$ cat src/rtl/fetch_pkg.sv
// Shared types and constants for the instruction fetch stage.
// Used by fetch_buf and fetch_unit.
package fetch_pkg;

    localparam logic [31:0] NOP_INST = 32'h0000_0013;

    localparam int OPCODE_LSB = 2;
    localparam int FUNC3_LSB  = 12;
    localparam int FUNC7_LSB  = 25;

    typedef enum logic [1:0] {
        IDLE  = 2'd0,
        RUN   = 2'd1,
        FLUSH = 2'd2
    } fetch_state_e;

    typedef struct packed {
        logic [31:0] pc;
        logic [31:0] inst;
    } fetch_entry_t;

endpackage

$ cat src/rtl/fetch_buf.sv
// Small FIFO of fetched {pc, inst} entries. The head is read straight from storage.
// Clear has priority over push and pop; push and pop in the same cycle are legal.
module fetch_buf
    import fetch_pkg::*;
#(
    parameter int BUF_DEPTH = 2,
    localparam int PTR_W = $clog2(BUF_DEPTH)
) (
    input  logic               clk,
    input  logic               rst,
    input  logic               clear,
    input  logic               push,
    input  fetch_entry_t       push_data,
    input  logic               pop,
    output fetch_entry_t       head,
    output logic [PTR_W:0]     count,
    output logic               full,
    output logic               empty
);

    fetch_entry_t     mem [BUF_DEPTH];
    logic [PTR_W-1:0] rd_ptr;
    logic [PTR_W-1:0] wr_ptr;
    logic             do_push;
    logic             do_pop;

    assign empty   = (count == '0);
    assign full    = (count == (PTR_W+1)'(BUF_DEPTH));
    assign do_pop  = pop && !empty;
    assign do_push = push && (!full || do_pop);
    assign head    = mem[rd_ptr];

    always_ff @(posedge clk) begin
        if (rst || clear) begin
            rd_ptr <= '0;
            wr_ptr <= '0;
            count  <= '0;
        end else begin
            if (do_push) wr_ptr <= wr_ptr + PTR_W'(1);
            if (do_pop)  rd_ptr <= rd_ptr + PTR_W'(1);
            case ({do_push, do_pop})
                2'b10:   count <= count + (PTR_W+1)'(1);
                2'b01:   count <= count - (PTR_W+1)'(1);
                default: count <= count;
            endcase
        end
    end

    // Storage carries no reset; pointers and count alone define validity.
    always_ff @(posedge clk) begin
        if (do_push && !clear && !rst) mem[wr_ptr] <= push_data;
    end

endmodule

$ cat src/rtl/fetch_unit.sv
// Instruction fetch stage: PC, imem requests, instruction buffer and field split for ctrl.
// Optional FETCH_MISALIGN_CHK_EN adds a sticky misalign flag that halts fetch on a bad redirect.
module fetch_unit
    import fetch_pkg::*;
#(
    parameter int             XLEN      = 32,
    parameter logic [XLEN-1:0] PC_RESET = '0,
    parameter int             BUF_DEPTH = 2
) (
    input  logic            clk,
    input  logic            rst,
    output logic            imem_req,
    output logic [XLEN-1:0] imem_addr,
    input  logic [31:0]     imem_rdata,
    input  logic            stall,
    input  logic            redirect,
    input  logic [XLEN-1:0] redirect_pc,
    output logic            inst_valid,
    output logic [31:0]     inst,
    output logic [XLEN-1:0] inst_pc,
    output logic [4:0]      opcode,
    output logic [2:0]      func3,
    output logic [6:0]      func7
`ifdef FETCH_MISALIGN_CHK_EN
    ,
    output logic            misalign
`endif
);

    localparam int PTR_W = $clog2(BUF_DEPTH);

    fetch_state_e     state;
    logic [XLEN-1:0]  fetch_pc;
    logic [XLEN-1:0]  req_pc;
    logic             inflight;
    logic             halted;
    logic             push;
    logic             pop;
    logic             clear;
    fetch_entry_t     push_data;
    fetch_entry_t     head;
    logic [PTR_W:0]   buf_count;
    logic             buf_full;
    logic             buf_empty;
    logic [PTR_W+1:0] occ;
    logic             unused_sink;

    fetch_buf #(.BUF_DEPTH(BUF_DEPTH)) u_buf (
        .clk       (clk),
        .rst       (rst),
        .clear     (clear),
        .push      (push),
        .push_data (push_data),
        .pop       (pop),
        .head      (head),
        .count     (buf_count),
        .full      (buf_full),
        .empty     (buf_empty)
    );

`ifdef FETCH_MISALIGN_CHK_EN
    assign halted = misalign;
`else
    assign halted = 1'b0;
`endif

    assign unused_sink = buf_full ^ (^redirect_pc[1:0]);

    assign inst_valid = !buf_empty;
    assign pop        = inst_valid && !stall && !redirect;
    assign clear      = redirect && (state != IDLE);
    // A response arriving during FLUSH belongs to the old stream and is dropped.
    assign push       = inflight && (state == RUN);
    assign push_data  = '{pc: 32'(req_pc), inst: imem_rdata};
    assign occ        = {1'b0, buf_count} + (PTR_W+2)'(inflight);

    always_comb begin
        imem_req = 1'b0;
        if (state != IDLE) begin
            if (occ < (PTR_W+2)'(BUF_DEPTH))
                imem_req = 1'b1;
            else if (occ == (PTR_W+2)'(BUF_DEPTH) && pop)
                imem_req = 1'b1;
        end
    end

    assign imem_addr = fetch_pc;
    assign inst      = inst_valid ? head.inst : NOP_INST;
    assign inst_pc   = inst_valid ? XLEN'(head.pc) : PC_RESET;
    assign opcode    = inst[OPCODE_LSB +: 5];
    assign func3     = inst[FUNC3_LSB +: 3];
    assign func7     = inst[FUNC7_LSB +: 7];

    always_ff @(posedge clk) begin
        if (rst) begin
            state    <= IDLE;
            fetch_pc <= PC_RESET;
            inflight <= 1'b0;
`ifdef FETCH_MISALIGN_CHK_EN
            misalign <= 1'b0;
`endif
        end else begin
            inflight <= imem_req;
            case (state)
                IDLE: begin
                    if (!halted) state <= RUN;
                end
                default: begin
                    if (redirect) begin
`ifdef FETCH_MISALIGN_CHK_EN
                        if (redirect_pc[1:0] != 2'b00) begin
                            misalign <= 1'b1;
                            state    <= IDLE;
                        end else begin
                            fetch_pc <= {redirect_pc[XLEN-1:2], 2'b00};
                            state    <= FLUSH;
                        end
`else
                        fetch_pc <= {redirect_pc[XLEN-1:2], 2'b00};
                        state    <= FLUSH;
`endif
                    end else begin
                        if (imem_req) fetch_pc <= fetch_pc + XLEN'(4);
                        state <= RUN;
                    end
                end
            endcase
        end
    end

    // Address of the outstanding request, paired with its data on return.
    always_ff @(posedge clk) begin
        if (imem_req) req_pc <= fetch_pc;
    end

endmodule

$ cat config.mk
export PLATFORM = ihp-sg13g2
export DESIGN_NAME = fetch_unit
export DESIGN_NICKNAME = d
export VERILOG_FILES = /design/src/rtl/fetch_pkg.sv /design/src/rtl/fetch_buf.sv /design/src/rtl/fetch_unit.sv
export SDC_FILE = /design/constraint.sdc
export NUM_CORES = 1
export LEC_CHECK = 0
export BUFFER_PORTS_ARGS = -buffer_cell sg13g2_buf_4
export CAP_MARGIN = 20
export CORE_ASPECT_RATIO = 1.25
export CORE_MARGIN = 18
export CORE_UTILIZATION = 50
export DETAILED_ROUTE_END_ITERATION = 10
export GPL_ROUTABILITY_DRIVEN = 0
export PLACE_DENSITY_LB_ADDON = 0.1
export SLEW_MARGIN = 20
export SYNTH_ARGS = -nofsm -noshare
export SYNTH_HDL_FRONTEND = slang
export SYNTH_SLANG_ARGS = --single-unit
$ cat constraint.sdc
create_clock -name clk -period 3 [get_ports clk]
set_clock_uncertainty 0.2 [all_clocks]
set_input_delay 0.75 -clock clk [delete_from_list [all_inputs] [get_ports clk]]
set_output_delay 0.75 -clock clk [all_outputs]
set_load 0.02 [all_outputs]
==> flow_metrics.env, run 1 <==
export IMPL_slew_headroom=0.838
export IMPL_grt_pass1_vias=7828
export IMPL_wirelength_mm=33.2
export IMPL_fmax_mhz=395
export IMPL_diodes=0
export IMPL_timing_hold_ws_ns=0.114
export IMPL_fp_coreArea_mm2=0.0347
export IMPL_clockBufferDepth=3
export IMPL_cap_violations=0
export IMPL_grt_pass1_wl_mm=53.0
export IMPL_drive_gt1_frac=0.179
export IMPL_numCtsBuffers=49
export IMPL_clkPwrFrac=0.338
export IMPL_cpPeakStageDelay_ns=0.35
export IMPL_start_util=0.505
export IMPL_hpwl_mm=26.2
export IMPL_fin_nets=1398
export IMPL_tap_cells=0
export IMPL_drv_fanout=1
export IMPL_rows=55
export IMPL_drv_slew=0
export IMPL_wire_per_inst_um=25.0
export IMPL_netSwitchingFraction=0.163
export IMPL_worst_setup_path_type="flip-flop to output port"
export IMPL_critPathTopFamily="buffers and inverters"
export IMPL_vdd_drop_max_uv=6430
export IMPL_cp_max_fo=8
export IMPL_worstPathArrival_ns=1.58
export IMPL_ant_nets=0
export IMPL_share_comb_of_total_power=0.080
export IMPL_start_kind="flip-flop"
export IMPL_die_h_um=245
export IMPL_finalSetupViolCount=0
export IMPL_clkSinkCount=192
export IMPL_intPower_mw=5.78
export IMPL_hold_viol=0
export IMPL_cts_max_level=5
export IMPL_syn_area_mm2=0.0175
export IMPL_clk_pin_slew_ns=0.03
export IMPL_required_ns=2.05
export IMPL_rsz0062_at_grt="no"
export IMPL_synth_seq_area_share=0.537
export IMPL_vias=7181
export IMPL_path_buf_inv=3
export IMPL_leakage_nw=912
export IMPL_cp_end_kind="output port"
export IMPL_ys_ff_latch=192
export IMPL_cts_tree="built"
export IMPL_dr_wl_metal4_um=574
export IMPL_antenna_found_initial=0
export IMPL_area_growth_pct=28.7
export IMPL_first_iter_violations=336
export IMPL_die_w_um=203
export IMPL_route_detailed_drc=0
export IMPL_multi_input_area_mm2=0.00691
export IMPL_clk_latency_ns=0.37
export IMPL_dr_wl_metal3_mm=16.0
export IMPL_dr_pass1_iters=4
export IMPL_track_usage=0.0913
export IMPL_failed_checks="fanout limit"
export IMPL_min_period_over_period=0.843
export IMPL_regArea_mm2=0.00941
export IMPL_grt_max_degree=17
export IMPL_postSynthCellCount=914
export IMPL_p_switching_mw=1.13
export IMPL_gr_total_overflow=0
export IMPL_hold_buffers=0
export IMPL_post_cts_resized=0
export IMPL_ys_types=35
export IMPL_root_buffer="buf_8"
export IMPL_metal2Wirelength_mm=16.6
export IMPL_fin_crit_ns=2.53
export IMPL_postCtsSetupBuffers=0
export IMPL_port_buffers=174
export IMPL_power_density_mw_per_mm2=307
export IMPL_tns_ns=0
export IMPL_die_area_mm2=0.0499
export IMPL_status="complete, but fails checks"
export IMPL_viasPerCell=5.41
export IMPL_worst_pin_slew_ns=0.406
export IMPL_synth_warnings=1
export IMPL_io_pins=181
export IMPL_slowest_stage="nor2_1"
export IMPL_fillCellCount=1737
export IMPL_hp_class="flip-flop to flip-flop"
export IMPL_seqPwrFrac=0.583
export IMPL_syn_area_per_cell_um2=19.2
export IMPL_crit_chain="nor2_1 -> buf_2 -> buf_1 -> a21oi_1 -> buf_4"
==> cell usage after synthesis <==
cell type	count	share of area
nor3_2	2	0.0019
mux2_1	153	0.16
nor2b_1	5	0.0026
nor4_2	2	0.0025
buf_1	52	0.022
nand3b_1	4	0.0029
buf_8	17	0.023
mux2_2	1	0.0011
dfrbpq_1	192	0.54
nand2_1	78	0.032
or3_1	3	0.0022
or2_1	2	0.0010
inv_1	19	0.0059
nor3_1	19	0.0098
nand4_1	11	0.0068
nor2_1	49	0.020
a21o_1	9	0.0065
nor4_1	8	0.0050
dlygate4sd2_1	1	0.00083
inv_2	1	0.00041
and2_1	6	0.0031
tiehi	1	0.00041
buf_4	14	0.012
tielo	1	0.00041
nand2_2	2	0.0012
and3_1	3	0.0022
xnor2_1	2	0.0017
buf_2	10	0.0052
a21oi_1	90	0.047
nand2b_1	74	0.038
o21ai_1	29	0.015
nand3_1	29	0.015
a22oi_1	15	0.0093
a221oi_1	8	0.0066
or4_1	2	0.0017
==> kinds of logic after synthesis <==
family | synth area share
simple gates | 0.149
flops | 0.537
mux | 0.160
compound gates | 0.0840
buf+inv | 0.0683
xor+xnor | 0.00166
other cells | 0.000828
==> final cells by class <==
type | instances | share of cell area
inverter | 20 | 0.00491
sequential | 192 | 0.417
tie | 196 | 0.0631
timing repair buffer | 265 | 0.142
clock buffer | 49 | 0.0667
multi-input combinational | 606 | 0.306
==> state kept, by name, summed over array words and instances (netlist names), named ones only <==
name / count
u_buf.mem: 124
imem_addr: 30
req_pc: 30
state: 2
u_buf.count: 2
inflight: 1
u_buf.rd_ptr: 1
u_buf.wr_ptr: 1
==> stage by stage <==
stage,std cells,setup WS (ns),util,cell area (um2),total power [mW]
finish,1328,0.470,0.649,22500,6.91
global route,1328,0.198,0.649,22500,7.15
global placement,1279,0.518,0.606,21000,4.59
CTS,1328,0.343,0.649,22500,6.96
floorplan,1108,0.666,-,18900,4.41
detailed placement,1279,0.476,0.606,21000,4.61
==> per-layer routing <==
metal   up-vias  share of wire  track usage
Metal2     3157           0.50        0.216
Metal3       82           0.48        0.154
Metal4        2          0.017      0.00248
Metal1     3940              -            -
Metal5        -         0.0012            0
==> layout by cell type, fill, tap and decap left out, types with 33 or more instances in the layout <==
cell,count
a21oi_1,90
buf_1,84
buf_4,174
buf_8,33
dfrbpq_1,192
mux2_1,153
nand2_1,78
nand2b_1,74
nor2_1,49
tiehi,192
==> path summary, 6_finish.rpt <==
check                    from  slack, ns  depth (start not counted)          endpoint
max            u_buf.count[0]       0.47                          5          inst[14]
min          u_buf.mem[0][54]       0.11                          1  u_buf.mem[0][54]
max reg2reg     imem_addr[11]       0.95                          5     imem_addr[30]
min reg2reg  u_buf.mem[0][54]       0.11                          1  u_buf.mem[0][54]
==> power groups by stage <==
| stage | logic, mW | registers [mW] | clock network (mW) |
|---|---|---|---|
| floorplan | 0.389 | 4.02 | 0 |
| CTS | 0.551 | 4.03 | 2.37 |
| detailed placement | 0.545 | 4.06 | 0 |
| global placement | 0.533 | 4.05 | 0 |
| finish | 0.550 | 4.03 | 2.33 |
| global route | 0.612 | 4.06 | 2.48 |
No activity file was read; power rests on OpenSTA's default activity.
==> run 2: changes to the inputs <==
- clock period: 3 -> 2.4 ns (I/O delays scaled with it)
==> run 2 against run 1 <==
  * The run still ends with fanout limit unresolved
  * Sequential share of layout area fell by 0.25 points
  * Combinational power rose by 25%
  * First-iteration DRC count grew 3.0%
  * Clock-buffer cell count unchanged
  * Routed wire length grew 1.5%
  * Die area did not move
  * Design area up 0.62%
  * Power rose by 25%
  * Non-clock buffer count increased by 13
==> flow_metrics.env, run 2 (synthesis gave the netlist of run 1 again) <==
export IMPL_hpwl_mm=26.6
export IMPL_track_usage=0.0901
export IMPL_area_growth_pct=29.5
export IMPL_antenna_found_initial=0
export IMPL_top_register="u_buf.mem"
export IMPL_fin_total_pwr_mw=8.65
export IMPL_fillCellCount=1699
export IMPL_mostFrequentLayoutCell="tiehi"
export IMPL_slowest_stage="dfrbpq_2"
export IMPL_layout_common_cells="192 x tiehi, 191 x dfrbpq_1, 175 x buf_4, 153 x mux2_1, 90 x a21oi_1"
export IMPL_grt_pass1_vias=7677
export IMPL_path_buf_inv=4
export IMPL_cts_max_level=5
export IMPL_diodes=0
export IMPL_cts_tree="built"
export IMPL_numCtsBuffers=49
export IMPL_slew_headroom=0.857
export IMPL_status="complete, but fails checks"
export IMPL_hold_buffers=0
export IMPL_ant_nets=0
export IMPL_worst_setup_path_type="flip-flop to output port"
export IMPL_wire_per_inst_um=25.2
export IMPL_critPathTopFamily="buffers and inverters"
export IMPL_drv_fanout=1
export IMPL_clockBufferDepth=3
export IMPL_cp_common_cell="buf_1"
export IMPL_timing_final_ws_setup_ns=0.192
export IMPL_cp_end_kind="output port"
export IMPL_wirelength_mm=33.8
export IMPL_viasPerCell=5.44
export IMPL_fin_nets=1411
export IMPL_hp_class="flip-flop to flip-flop"
export IMPL_die_w_um=203
export IMPL_fp_coreArea_mm2=0.0347
export IMPL_drive_gt1_frac=0.187
export IMPL_vias=7293
export IMPL_route_detailed_drc=0
export IMPL_clkSinkCount=192
export IMPL_cap_violations=0
export IMPL_required_ns=1.60
export IMPL_io_pins=181
export IMPL_largest_register_ff_count=124
export IMPL_dr_pass1_iters=4
export IMPL_clk_pin_slew_ns=0.03
export IMPL_start_kind="flip-flop"
export IMPL_vdd_drop_max_uv=4440
export IMPL_die_area_mm2=0.0499
export IMPL_start_util=0.505
export IMPL_worst_pin_slew_ns=0.358
export IMPL_fmax_mhz=453
export IMPL_finalSetupViolCount=0
export IMPL_timing_hold_ws_ns=0.114
export IMPL_tap_cells=0
export IMPL_crit_chain="buf_2 -> buf_1 -> buf_1 -> nand2_1 -> a21oi_1 -> buf_4"
export IMPL_r2r_cells=7
export IMPL_first_iter_violations=346
export IMPL_clk_latency_ns=0.37
export IMPL_failed_checks="fanout limit"
export IMPL_path_depth=6
export IMPL_port_buffers=174
export IMPL_rsz0062_at_grt="no"
export IMPL_grt_max_degree=17
export IMPL_min_period_over_period=0.920
export IMPL_tns_ns=0
export IMPL_power_density_mw_per_mm2=381
export IMPL_post_place_ws_ns=0.194
export IMPL_hold_path_depth=1
export IMPL_gr_total_overflow=0
export IMPL_die_h_um=245
export IMPL_cp_max_fo=8
export IMPL_root_buffer="buf_8"
export IMPL_cpPeakStageDelay_ns=0.25
export IMPL_grt_pass1_wl_mm=51.8
export IMPL_hold_viol=0
export IMPL_drv_slew=0
export IMPL_leakage_nw=912
export IMPL_fin_crit_ns=2.21
export IMPL_rows=55
export IMPL_worstPathArrival_ns=1.41
run 2: worst reg2reg max path: cells and delay by family, from the launching register on:
| family | cells | stage delay [ns] |
|---|---|---|
| simple gates | 3 | 0.76 |
| compound gates | 2 | 0.22 |
| buf+inv | 2 | 0.36 |
| flops | 1 | 0.29 |
run 2: per-layer routing:
metal   global-route usage  vias to the layer above  routed length, um
Metal2               0.212                     3231              16500
Metal4                   0                        2                790
Metal1                   -                     3957                  -
Metal5                   0                        -                  5
Metal3               0.154                      103              16500
run 2: where the power goes:
part	switching, mW	internal (mW)
clock network	0.942	1.98
registers	0.173	4.87
logic	0.299	0.388
run 2: cell type report:
| type | count | area [um2] | share of cell area |
|---|---|---|---|
| Sequential cell | 192 | 9410 | 0.415 |
| Multi-Input combinational cell | 606 | 6910 | 0.305 |
| Timing Repair Buffer | 278 | 3330 | 0.147 |
| Clock buffer | 49 | 1500 | 0.0663 |
| Tie cell | 196 | 1420 | 0.0627 |
| Inverter | 20 | 111 | 0.00488 |
run 2: worst paths after layout:
check | slack (ns) | startpoint | to
max | 0.19 | flip-flop | inst[17]
min | 0.11 | u_buf.mem[1][61] | u_buf.mem[1][61]
max reg2reg | 0.45 | imem_addr[11] | imem_addr[28]
min reg2reg | 0.11 | u_buf.mem[1][61] | u_buf.mem[1][61]
run 2: metrics by stage:
step | cell area (um2) | std cells | utilization
6_report | 22700 | 1341 | 0.653
5_1_grt | 22700 | 1341 | 0.653
4_1_cts | 22700 | 1341 | 0.653
3_5_place_dp | 21200 | 1292 | 0.610
3_3_place_gp | 21200 | 1291 | 0.610
2_1_floorplan | 18900 | 1108 | -
run 2: repair_timing:
action / CTS / global route
setup buffers: 0 / 0
gates resized for setup: 1 / 1
setup endpoints to repair: 1 / 6
hold endpoints to repair: 0 / 0
